## config.mk

```make
export PLATFORM = asap7
export DESIGN_NAME = inst_fetch_sequencer_flat
export DESIGN_NICKNAME = d
export VERILOG_FILES = /design/src/rtl/inst_fetch_sequencer_if.sv /design/src/rtl/inst_fetch_sequencer.sv /design/src/flat_wrapper.sv
export SDC_FILE = /design/constraint.sdc
export NUM_CORES = 1
export LEC_CHECK = 0
export BUFFER_PORTS_ARGS = -buffer_cell BUFx2_ASAP7_75t_R
export CAP_MARGIN = 5
export CORE_MARGIN = 1
export CORE_UTILIZATION = 55
export CORNER = TC
export CTS_CLUSTER_SIZE = 10
export DETAILED_ROUTE_END_ITERATION = 6
export PLACE_DENSITY = 0.81
export SETUP_SLACK_MARGIN = 20.0
export SYNTH_ARGS = -nofsm -noshare
export SYNTH_HDL_FRONTEND = slang
export SYNTH_SLANG_ARGS = --single-unit
```

## constraint.sdc

```tcl
# times in ps, capacitances in fF
create_clock -name Clock -period 480 [get_ports Clock]
set_input_delay 24 -clock Clock [delete_from_list [all_inputs] [get_ports Clock]]
set_output_delay 24 -clock Clock [all_outputs]
set_load 1 [all_outputs]
```

## src/rtl/inst_fetch_sequencer_if.sv

```systemverilog
// Bus between the instruction fetch sequencer, the instruction ROM and the execution datapath.
// The master side is the sequencer; the slave side is the ROM/datapath environment.
interface inst_fetch_sequencer_if #(
    parameter int ADDR_W = 4,
    parameter int DATA_W = 32
);
    logic              InstEnable;
    logic [ADDR_W-1:0] InstAddress;
    logic [DATA_W-1:0] InstData;
    logic              OpValid;
    logic [7:0]        OpCode;
    logic [7:0]        Src1;
    logic [7:0]        Src2;
    logic [7:0]        Dest;
    logic              OpDone;

    modport master (
        output InstEnable, InstAddress, OpValid, OpCode, Src1, Src2, Dest,
        input  InstData, OpDone
    );

    modport slave (
        input  InstEnable, InstAddress, OpValid, OpCode, Src1, Src2, Dest,
        output InstData, OpDone
    );
endinterface

```

## src/rtl/inst_fetch_sequencer.sv

```systemverilog
// Instruction fetch sequencer: reads the instruction ROM from address 0, decodes and issues one
// operation at a time over valid/done. Optional macro ILLEGAL_OP_TRAP_EN traps illegal opcodes.
//
// state  | meaning
// IDLE   | waiting for Start after reset
// FETCH  | InstEnable high, ROM registers word at PC
// LATCH  | instruction register captures InstData
// DECODE | classify opcode: issue / skip / stop / illegal
// ISSUE  | OpValid held until OpDone
// NEXT   | advance PC or halt at last address
// HALT   | program finished, Start restarts from address 0
module inst_fetch_sequencer #(
    parameter int ADDR_W = 4,
    parameter int DATA_W = 32
) (
    input  logic                  Clock,
    input  logic                  nReset,
    input  logic                  Start,
    inst_fetch_sequencer_if.master bus,
    output logic                  Busy,
    output logic                  Halted,
    output logic                  Error
);

    localparam logic [2:0] ST_IDLE   = 3'd0;
    localparam logic [2:0] ST_FETCH  = 3'd1;
    localparam logic [2:0] ST_LATCH  = 3'd2;
    localparam logic [2:0] ST_DECODE = 3'd3;
    localparam logic [2:0] ST_ISSUE  = 3'd4;
    localparam logic [2:0] ST_NEXT   = 3'd5;
    localparam logic [2:0] ST_HALT   = 3'd6;

    localparam logic [7:0] OP_NOP  = 8'h00;
    localparam logic [7:0] OP_STOP = 8'hFF;

    logic [2:0]        state;
    logic [ADDR_W-1:0] pc;
    logic              inst_enable;
    logic [DATA_W-1:0] ir;
    logic              op_valid;
    logic [7:0]        op_code;
    logic [7:0]        src1;
    logic [7:0]        src2;
    logic [7:0]        dest;

    logic [7:0]        ir_op;
    logic              op_issue;
    logic              op_stop;
    logic              op_nop;
    logic              pc_last;

    assign ir_op   = ir[31:24];
    assign pc_last = (pc == {ADDR_W{1'b1}});

    always_comb begin
        op_issue = 1'b0;
        op_stop  = 1'b0;
        op_nop   = 1'b0;
        case (ir_op)
            8'h01, 8'h02, 8'h03, 8'h04, 8'h05: op_issue = 1'b1;
            OP_STOP:                            op_stop  = 1'b1;
            OP_NOP:                             op_nop   = 1'b1;
            default: ;
        endcase
    end

`ifdef ILLEGAL_OP_TRAP_EN
    logic error_flag;
`endif

    always_ff @(posedge Clock) begin
        if (!nReset) begin
            state       <= ST_IDLE;
            pc          <= '0;
            inst_enable <= 1'b0;
            ir          <= '0;
            op_valid    <= 1'b0;
            op_code     <= 8'h00;
            src1        <= 8'h00;
            src2        <= 8'h00;
            dest        <= 8'h00;
`ifdef ILLEGAL_OP_TRAP_EN
            error_flag  <= 1'b0;
`endif
        end else begin
            case (state)
                ST_IDLE: begin
                    if (Start) begin
                        pc          <= '0;
                        inst_enable <= 1'b1;
                        state       <= ST_FETCH;
                    end
                end
                ST_FETCH: begin
                    inst_enable <= 1'b0;
                    state       <= ST_LATCH;
                end
                ST_LATCH: begin
                    ir    <= bus.InstData;
                    state <= ST_DECODE;
                end
                ST_DECODE: begin
                    if (op_issue) begin
                        op_code  <= ir[31:24];
                        src1     <= ir[23:16];
                        src2     <= ir[15:8];
                        dest     <= ir[7:0];
                        op_valid <= 1'b1;
                        state    <= ST_ISSUE;
                    end else if (op_stop) begin
                        state <= ST_HALT;
                    end else if (op_nop) begin
                        state <= ST_NEXT;
                    end else begin
`ifdef ILLEGAL_OP_TRAP_EN
                        error_flag <= 1'b1;
                        state      <= ST_HALT;
`else
                        state <= ST_NEXT;
`endif
                    end
                end
                ST_ISSUE: begin
                    if (bus.OpDone) begin
                        op_valid <= 1'b0;
                        state    <= ST_NEXT;
                    end
                end
                ST_NEXT: begin
                    // The PC never wraps: finishing the last word ends the program.
                    if (pc_last) begin
                        state <= ST_HALT;
                    end else begin
                        pc          <= pc + 1'b1;
                        inst_enable <= 1'b1;
                        state       <= ST_FETCH;
                    end
                end
                ST_HALT: begin
                    if (Start) begin
                        pc          <= '0;
                        inst_enable <= 1'b1;
`ifdef ILLEGAL_OP_TRAP_EN
                        error_flag  <= 1'b0;
`endif
                        state       <= ST_FETCH;
                    end
                end
                default: begin
                    state <= ST_IDLE;
                end
            endcase
        end
    end

`ifdef ILLEGAL_OP_TRAP_EN
    assign Error = error_flag;
`else
    assign Error = 1'b0;
`endif

    assign Busy   = (state != ST_IDLE) && (state != ST_HALT);
    assign Halted = (state == ST_HALT);

    assign bus.InstEnable  = inst_enable;
    assign bus.InstAddress = pc;
    assign bus.OpValid     = op_valid;
    assign bus.OpCode      = op_code;
    assign bus.Src1        = src1;
    assign bus.Src2        = src2;
    assign bus.Dest        = dest;

endmodule

```

## src/flat_wrapper.sv

```systemverilog
// flat-port wrapper written by rule: the top's interface ports become plain ports
module inst_fetch_sequencer_flat 
#(
    parameter int ADDR_W = 4,
    parameter int DATA_W = 32
)
  (Clock, nReset, Start, Busy, Halted, Error, bus_InstEnable, bus_InstAddress, bus_OpValid, bus_OpCode, bus_Src1, bus_Src2, bus_Dest, bus_InstData, bus_OpDone);
  inst_fetch_sequencer_if #(.ADDR_W(ADDR_W), .DATA_W(DATA_W)) bus_i ();
  input  logic Clock;
  input  logic nReset;
  input  logic Start;
  output logic Busy;
  output logic Halted;
  output logic Error;
  output wire logic [$bits(bus_i.InstEnable)-1:0] bus_InstEnable;
  output wire logic [$bits(bus_i.InstAddress)-1:0] bus_InstAddress;
  output wire logic [$bits(bus_i.OpValid)-1:0] bus_OpValid;
  output wire logic [$bits(bus_i.OpCode)-1:0] bus_OpCode;
  output wire logic [$bits(bus_i.Src1)-1:0] bus_Src1;
  output wire logic [$bits(bus_i.Src2)-1:0] bus_Src2;
  output wire logic [$bits(bus_i.Dest)-1:0] bus_Dest;
  input wire logic [$bits(bus_i.InstData)-1:0] bus_InstData;
  input wire logic [$bits(bus_i.OpDone)-1:0] bus_OpDone;
  assign bus_InstEnable = bus_i.InstEnable;
  assign bus_InstAddress = bus_i.InstAddress;
  assign bus_OpValid = bus_i.OpValid;
  assign bus_OpCode = bus_i.OpCode;
  assign bus_Src1 = bus_i.Src1;
  assign bus_Src2 = bus_i.Src2;
  assign bus_Dest = bus_i.Dest;
  assign bus_i.InstData = bus_InstData;
  assign bus_i.OpDone = bus_OpDone;
  inst_fetch_sequencer #(.ADDR_W(ADDR_W), .DATA_W(DATA_W)) u_core (.Clock(Clock), .nReset(nReset), .Start(Start), .bus(bus_i), .Busy(Busy), .Halted(Halted), .Error(Error));
endmodule
```

==> results.cfg, run 1 <==
[yosys]
synth_comb_area_leader = compound AO/OA/AOI/OAI gates
netlist_instances = 358
avgSynthCellArea_um2 = 0.128
synth-compound-area-share_pct = 26.8
yosys_warnings = 1
synth_nets = 394
yosysSeqAreaShare_pct = 46.6
syn_area_um2 = 45.7
ys_seq_elements = 73
synth_xor_area_share_pct = 0.351
yosys.area_share.simple_pct = 14.0
yosys.area_share.adder_pct = 0
synth_cell_types = 26

[power]
pwr-share-seq_pct = 50.7
ir_worst_vdd_uv = 2490
switching_share_pct = 31.3
p_sw_mw = 0.148
power.internal_mw = 0.325
power_density_nw_per_um2 = 8450
fin_total_pwr_mw = 0.472
pwr-share-clk_pct = 21.3
power_frac_comb_pct = 28.0
p_leak_nw = 51.7

[die]
die_x_um = 11.1
die_area_um2 = 124
num_rows = 33
die_y_um = 11.1
io_pins = 77
start_util_pct = 56.6
core_area_um2 = 80.8

[outcome]
outcome = complete, no violations

[detailed_routing]
wl_m2_um = 304
via_per_inst = 6.47
wl_m3_um = 455
vias = 3472
drt-total-wl_um = 883
antenna_left = 0
wl_per_cell_um = 1.64
drtIter0Drc = 117
routed-wl-m4_um = 79
drc = 0
first_pass_iters = 5

[place]
gp_congestion = 0.538
postPlaceCellArea_um2 = 50.9
numPortBuffers = 75
dp_hpwl_um = 556

[setup_path]
cpPeakStageDelay_ps = 93
crit_arrival_ps = 402
worstRegToRegCells = 4
path_class = flip-flop to flip-flop
cp-start-kind = flip-flop
crit_path_top_delay_cell = DFFHQNx1
crit_path_cell_trace = INVx1 > AND3x1 > NAND2x2 > OA211x2
crit_required_ps = 529
path_max_fanout = 27
critical_path.endpoint_type = flip-flop

[sta]
setup_viol = 0
tns_ps = 0
fin_crit_ps = 352
final.period_utilization_pct = 73.4
rsz0062_at_grt = false
fmax_mhz = 2840
drv_slew = 0
worst_pin_slew_ps = 211
finalClockSkew_ps = 5.86
finalHoldViolations = 0
relSlewSlack_pct = 33.9

[final_layout]
n_fill_cell = 414
finalNetCount = 503
final_common_cell = BUFx2
final_util_pct = 69.2
multi_input_area_um2 = 18.8
layout_common_cells = BUFx2, DFFHQNx1, INVx1
seq_area_um2 = 21.3
n_antenna_cell = 0
area_growth_pct = 22.3
drive_above_1_share_pct = 46.9
stdcell_area_um2 = 55.9

[clock_tree]
cts_buffers = 9
root_buffer = BUFx2
h-tree-depth = 3
cts.reportedPaths.clkPinSlew_ps = 33
cts_resized = 0
insertion_delay_ps = 63
clock_path_buffers = 2
cts_tree = done
cts.hold.buffers_added = 33
postCtsSetupRepairBufs = 0
cts_num_sinks = 73

[global_routing]
overflow = 0
grt_usage_pct = 8.76
grt_pass1_wl_um = 1410
grt_max_degree = 71
grt_pass1_vias = 3195

[hold_path]
hold_depth = 3
hp-class = primary input to flip-flop

[run]
maxCapViolCount = 0
==> stage by stage <==
stage | setup slack (ps) | instances | hold WS (ps)
after floorplan | 235 | 358 | 31.4
after global placement | 144 | 472 | 54.8
after detailed placement | 137 | 472 | 55.4
after CTS | 135 | 520 | 0.697
after global routing | 116 | 537 | 0.462
final | 128 | 537 | 5.74
==> Yosys cell counts <==
cell / number / area, um^2
OA21x2: 10 / 1.02
INVx4: 1 / 0.0875
NAND2x2: 1 / 0.146
NAND2x1: 37 / 3.24
AND3x1: 8 / 0.700
AND5x1: 2 / 0.233
XNOR2x2: 1 / 0.160
DFFHQNx1: 73 / 21.3
INVx3: 1 / 0.0729
OA211x2: 65 / 7.58
NOR3x1: 1 / 0.160
NOR2x1: 10 / 0.875
TIELOx1: 1 / 0.0437
OAI21x1: 4 / 0.467
INVx1: 69 / 3.02
AOI211x1: 1 / 0.175
AO32x1: 1 / 0.117
AND4x1: 2 / 0.204
OR3x1: 2 / 0.175
OR4x1: 5 / 0.510
NAND3x1: 1 / 0.160
BUFx6f: 1 / 0.146
AOI21x1: 1 / 0.117
BUFx3: 13 / 1.14
BUFx2: 15 / 1.09
AO21x1: 32 / 2.80
==> flip-flops by register name (all words and copies together), names as in the netlist <==
| signal | cells |
|---|---|
| u_core.ir | 32 |
| u_core.bus.Dest | 8 |
| u_core.bus.OpCode | 8 |
| u_core.bus.Src1 | 8 |
| u_core.bus.Src2 | 8 |
| u_core.bus.InstAddress | 4 |
| u_core.state | 3 |
| u_core.bus.InstEnable | 1 |
| u_core.bus.OpValid | 1 |
==> critical path, delay by kind of cell (launching register included) <==
kind                   cells  cell delay, ps
AO/OA/AOI/OAI              1              45
buffers and inverters      1              51
flip-flops                 1              93
AND/OR/NAND/NOR            2             143
==> cell type report <==
cell class	count	share of cell area [%]
well taps	66	3.44
multi-input cells	184	33.7
clock buffers	14	2.22
inverters	71	5.69
tie cells	1	0.0782
flip-flops and latches	73	38.1
clock inverters	1	0.183
repair buffers	127	16.6
==> power groups by stage <==
stage,logic [mW],clock network [mW],registers (mW)
final,0.132,0.101,0.239
after global routing,0.140,0.107,0.241
after CTS,0.129,0.101,0.239
after detailed placement,0.124,0,0.248
after global placement,0.123,0,0.248
after floorplan,0.120,0,0.241
==> metal layers <==
| metal | GRT usage, % | part of all wire [%] | vias to the layer above |
|---|---|---|---|
| M2 | 17.8 | 34 | 1802 |
| M7 | 0 | 0 | - |
| M1 | - | - | 1406 |
| M3 | 17.8 | 52 | 211 |
| M4 | 3.30 | 8.9 | 53 |
| M6 | 0 | 0 | 0 |
| M5 | 3.90 | 4.9 | 0 |
==> final timing paths <==
| check | start | end | slack, ps |
|---|---|---|---|
| setup / recovery | u_core.state[1] | u_core.bus.OpCode[1] | 128 |
| hold reg to reg | u_core.bus.OpCode[3] | u_core.bus.OpCode[3] | 55 |
| setup reg to reg | u_core.state[1] | u_core.bus.OpCode[1] | 128 |
| hold / removal | bus_InstData[17] | u_core.ir[17] | 6 |
==> cells by family after synthesis <==
| family | Yosys count |
|---|---|
| buffers and inverters | 100 |
| DFF | 73 |
| other | 1 |
| xor gates and xnor gates | 1 |
| and+or+nand+nor | 69 |
| AOI/OAI and AO/OA | 114 |
Power figures use the tool's default switching activity.
==> run 2: changes to the inputs <==
- ABC_AREA: not set -> 1
- CORE_UTILIZATION: 55 -> 51
- PLACE_DENSITY: 0.81 -> 0.78
- clock period: 480 -> 290 ps (I/O delays scaled with it)
==> results.cfg, run 2 <==
[setup_path]
crit_required_ps = 276
cpPeakStageDelay_ps = 83
cp-start-kind = flip-flop
path_max_fanout = 6
critical_path.endpoint_type = output pin
crit_arrival_ps = 245
crit_path_cell_trace = INVx3 > AO21x1 > AND2x2 > INVx1 > BUFx3
path_class = flip-flop to output pin
cp_top_family = flip-flops
crit_buf_inv = 3
crit_path_top_delay_cell = DFFHQNx2

[global_routing]
grt_pass1_wl_um = 1600
grt_pass1_vias = 3661
use_m4_pct = 2.06
m2_usage_pct = 18.2
grt_usage_pct = 8.34
top_usage_layer = M2
grtUsagem3_pct = 16.2
grt_max_degree = 39
overflow = 0

[yosys]
synth_cell_types = 23
synth_area_leaders = DFFHQNx1, AOI21x1, OAI21x1, NAND2x1, OA211x2
netlist_instances = 403
avgSynthCellArea_um2 = 0.128
yosysSeqAreaShare_pct = 41.4
yosys-top-cells-count = DFFHQNx1, INVx1, NAND2x1
syn_area_um2 = 51.4
synth_nets = 439
synth_comb_area_leader = compound AO/OA/AOI/OAI gates
yosys.area_share.simple_pct = 22.2
synth_top_cell_area_share_pct = 41.4
yosys.area_share.adder_pct = 0
ys_seq_elements = 73
async_flop_share_pct = 0
synthFlopType = DFFHQNx1
synth-compound-area-share_pct = 24.2
synth_xor_area_share_pct = 0.312
synth_area_leader_cell = DFFHQNx1
synth_most_common_cell = DFFHQNx1
yosys_warnings = 1

[clock_tree]
cts.reportedPaths.clkPinSlew_ps = 33
cts_buffers = 9
clock_path_buffers = 2
insertion_delay_ps = 63
cts_tree = done
cts_num_sinks = 73
h-tree-depth = 3
root_buffer = BUFx2

[final_layout]
seq_area_um2 = 21.3
multi_input_area_um2 = 24.1
n_antenna_cell = 0
finalNetCount = 549
drive_above_1_share_pct = 37.7
final_util_pct = 64.0
largest-register = u_core.ir
n_fill_cell = 510
stdcell_count = 589
final_common_cell = BUFx2
area_growth_pct = 20.8
layout_common_cells = BUFx2, DFFHQNx1, INVx1
largest_reg_flops = 32

[sta]
fmax_mhz = 3850
worst_pin_slew_ps = 104
rsz0062_at_grt = false
finalClockSkew_ps = 5.55
final.period_utilization_pct = 89.5
tns_ps = 0
drv_slew = 0
fin_crit_ps = 260
finalHoldViolations = 0
relSlewSlack_pct = 67.6
setup_viol = 0

[die]
num_rows = 36
die_y_um = 12.0
die_area_um2 = 145
io_pins = 77
core_area_um2 = 97.1
start_util_pct = 52.9
die_x_um = 12.0

[hold_path]
hp-class = primary input to flip-flop

[power]
p_leak_nw = 56.4
ir_worst_vdd_uv = 5470
power_density_nw_per_um2 = 14300

[place]
dp_hpwl_um = 688
dp_cells = 533
numPortBuffers = 75
gp_congestion = 0.525

[detailed_routing]
wl_per_cell_um = 1.66
vias = 3785
antenna_left = 0
wl_m2_um = 367
first_pass_iters = 4
routed-wl-m4_um = 79
drtIter0Drc = 74
drc = 0
wl_m3_um = 467
via_per_inst = 6.43
drt-total-wl_um = 978

[outcome]
outcome = complete, no violations

[run]
maxCapViolCount = 0
==> run 2: cell count changes in the layout (fill, tap and decap cells not counted), sizes merged, moves of 5 or more <==
| cell | previous run | this run |
|---|---|---|
| NAND3 | 1 | 9 |
| OR4 | 5 | 30 |
| AND2 | 0 | 8 |
| INV | 72 | 78 |
| OA211 | 65 | 29 |
| AO21 | 32 | 9 |
| NOR2 | 10 | 15 |
| AOI21 | 1 | 37 |
| OAI21 | 4 | 34 |
| OA21 | 10 | 0 |
==> run 2: area by class of cell <==
cell class,instances,area share (%)
Inverter,76,5.52
Clock inverter,2,0.235
Multi-Input combinational cell,222,38.8
Timing Repair Buffer,130,15.9
Tap cell,72,3.38
Clock buffer,13,1.81
Tie cell,1,0.0704
Sequential cell,73,34.3
==> run 2: stage by stage <==
step                hold slack (ps)  setup slack, ps  area, um^2  power (mW)
finish                         6.12             30.4        62.1       0.889
global route                   2.62             20.8        62.1       0.919
CTS                          0.0374             23.1        60.8       0.879
detailed placement             53.1             31.6        57.7       0.725
global placement               53.0             37.7        57.7       0.721
floorplan                      34.7             39.0        51.4       0.686
==> run 2: worst min-delay path, stage by stage <==
cell,delay (ps)
BUFx2,15
BUFx2,18
INVx1,10
AO21x1,20
NOR2x1,10
==> run 2: final timing paths <==
path	startpoint	endpoint	slack, ps	depth (start not counted)
worst max-delay path	u_core.state[1]	Busy	30	5
worst min-delay path	Start	u_core.state[2]	6	5
worst max register to register	u_core.ir[25]	u_core.bus.Src1[1]	34	6
worst min register to register	u_core.bus.InstEnable	u_core.bus.InstEnable	52	1
==> run 2: kinds of logic after synthesis <==
logic type                count (synthesis)
buffers and inverters                   107
xor gates and xnor gates                  1
DFF                                      73
other                                     1
and+or+nand+nor                         112
AOI/OAI and AO/OA                       109
==> run 2: repair_timing <==
item,4_1_cts,5_1_grt
endpoints found under the setup margin,0,2
hold buffers,25,14
setup buffers,0,2
hold endpoints to repair,36,14
resized for setup,0,6
==> run 2: power breakdown <==
part | internal [mW] | switching, mW
logic | 0.129 | 0.206
registers | 0.371 | 0.0228
clock network | 0.0611 | 0.0984
total | 0.561 | 0.327
==> run 2: metal layers <==
metal  vias to the layer above  share of wire, %
M1                        1538                 -
M2                        1972                38
M3                         214                48
M4                          57               8.1
M5                           2               6.0
M6                           2                 0
M7                           -              0.31
==> run 3: changes to the inputs <==
==> constraint.sdc (replaced) <==
# times in ps, capacitances in fF
create_clock -name Clock -period 290 [get_ports Clock]
set_input_delay 0 -clock Clock [delete_from_list [all_inputs] [get_ports Clock]]
set_output_delay 0 -clock Clock [all_outputs]
set_load 1 [all_outputs]
==> results.cfg, run 3 (synthesis gave the netlist of run 2 again) <==
[detailed_routing]
drc = 0
vias = 3919
first_pass_iters = 4
drtIter0Drc = 63
wl_per_cell_um = 1.64
via_per_inst = 6.30
wl_m3_um = 506
antenna_left = 0
wl_m2_um = 371
routed-wl-m4_um = 90
drt-total-wl_um = 1020

[sta]
setup_viol = 0
drv_slew = 0
finalHoldViolations = 0
tns_ps = 0
fin_crit_ps = 262
worst_pin_slew_ps = 200
relSlewSlack_pct = 37.5
setup_ws_ps = 28.2
fmax_mhz = 3820
rsz0062_at_grt = false
final.period_utilization_pct = 90.3
finalClockSkew_ps = 7.01

[final_layout]
largest-register = u_core.ir
drive_above_1_share_pct = 41.3
n_antenna_cell = 0
stdcell_count = 622
stdcell_area_um2 = 64.5
area_growth_pct = 25.4
largest_reg_flops = 32
finalNetCount = 581
final_common_cell = BUFx2
multi_input_area_um2 = 24.0
layout_common_cells = BUFx2, DFFHQNx1, INVx1
seq_area_um2 = 21.3
n_fill_cell = 481

[setup_path]
reg2reg_setup_slack_ps = 28
crit_path_top_delay_cell = DFFHQNx1
path_class = flip-flop to flip-flop
crit_arrival_ps = 328
crit_required_ps = 356
worstRegToRegCells = 7
cp_top_family = buffers and inverters
r2r_end = u_core.ir[30]
rr_startpoint = u_core.state[2]
crit_buf_inv = 3
critPathLaunch = u_core.state[2]
critical_path.endpoint_type = flip-flop
cpPeakStageDelay_ps = 78
path_max_fanout = 15
crit_top_cell = BUFx3
crit_path_cell_trace = BUFx3 > AND3x1 > BUFx3 > NOR2x1 > AO21x1 > BUFx2 > AND2x2
cp-start-kind = flip-flop

[place]
gp_congestion = 0.530
preCtsSetupSlack_ps = 40.7
numPortBuffers = 75
dp_cells = 534
postPlaceCellArea_um2 = 57.7
dp_hpwl_um = 677

[die]
io_pins = 77
num_rows = 36
die_x_um = 12.0
start_util_pct = 52.9
core_area_um2 = 97.1
die_y_um = 12.0
die_area_um2 = 145

[hold_path]
min_to = u_core.state[2]
hp-class = primary input to flip-flop
hp-start = Start
hold_depth = 6

[clock_tree]
cts_buffers = 9
h-tree-depth = 3
postCtsSetupRepairBufs = 0
cts_tree = done
insertion_delay_ps = 67
root_buffer = BUFx2
cts_num_sinks = 73
cts.reportedPaths.clkPinSlew_ps = 39
clock_path_buffers = 2

[power]
fin_total_pwr_mw = 0.915
pwr-share-seq_pct = 43.1
p_leak_nw = 58.5
pwr-share-clk_pct = 19.8
power_density_nw_per_um2 = 14200
power.internal_mw = 0.572
ir_worst_vdd_uv = 4780
power_frac_comb_pct = 37.2
switching_share_pct = 37.5
p_sw_mw = 0.343

[global_routing]
overflow = 0
grt_pass1_wl_um = 1700
grt_usage_pct = 8.76
grt_pass1_vias = 3894
grt_max_degree = 39

[run]
maxCapViolCount = 0

[outcome]
outcome = complete, no violations
==> run 3: worst max-delay path by stage <==
stage	slack, ps	end	cells past startpoint
floorplan	39	u_core.bus.OpCode[3]	6
global placement	45	u_core.state[0]	5
detailed placement	41	u_core.state[0]	5
CTS	27	u_core.ir[28]	7
global route	21	u_core.ir[27]	7
finish	28	u_core.ir[30]	7
==> run 3: cell type report <==
type	count	share of cell area, %
tap	72	3.26
timing repair buffer	162	18.8
clock inverter	5	0.679
sequential	73	33.0
tie	1	0.0679
multi-input combinational	222	37.3
inverter	76	5.29
clock buffer	11	1.65
==> run 3: power groups by stage <==
stage	combinational [mW]	clock, mW	sequential (mW)
final	0.340	0.181	0.394
after global routing	0.355	0.192	0.397
after CTS	0.336	0.183	0.394
after detailed placement	0.316	0	0.409
after global placement	0.314	0	0.408
after floorplan	0.280	0	0.406
==> run 3: what timing repair did <==
item / in CTS / in global routing
gates resized for setup: 0 / 1
endpoints found under the hold margin: 41 / 4
setup endpoints to repair: 0 / 3
hold buffers: 68 / 4
==> run 3: worst register-to-register path: cells and delay by family (launching register included) <==
| kind | cells | stage delay (ps) |
|---|---|---|
| AND/OR/NAND/NOR | 3 | 70 |
| AO/OA/AOI/OAI | 1 | 24 |
| flip-flops | 1 | 78 |
| buffers and inverters | 3 | 90 |
==> run 3: per-layer routing <==
layer	up-vias	GRT usage, %	part of all wire [%]
M4	53	2.55	8.8
M5	0	3.84	5.0
M3	214	18.0	50
M2	2049	18.3	36
M7	-	0	0
M1	1603	-	-
M6	0	0	0
==> run 3: metrics by stage <==
step | util [%] | hold WS, ps
5_1_grt | 66.4 | 0.404
3_5_place_dp | 59.4 | 41.8
2_1_floorplan | - | 20.2
4_1_cts | 66.1 | 0.161
3_3_place_gp | 59.4 | 41.4
6_report | 66.4 | 4.38
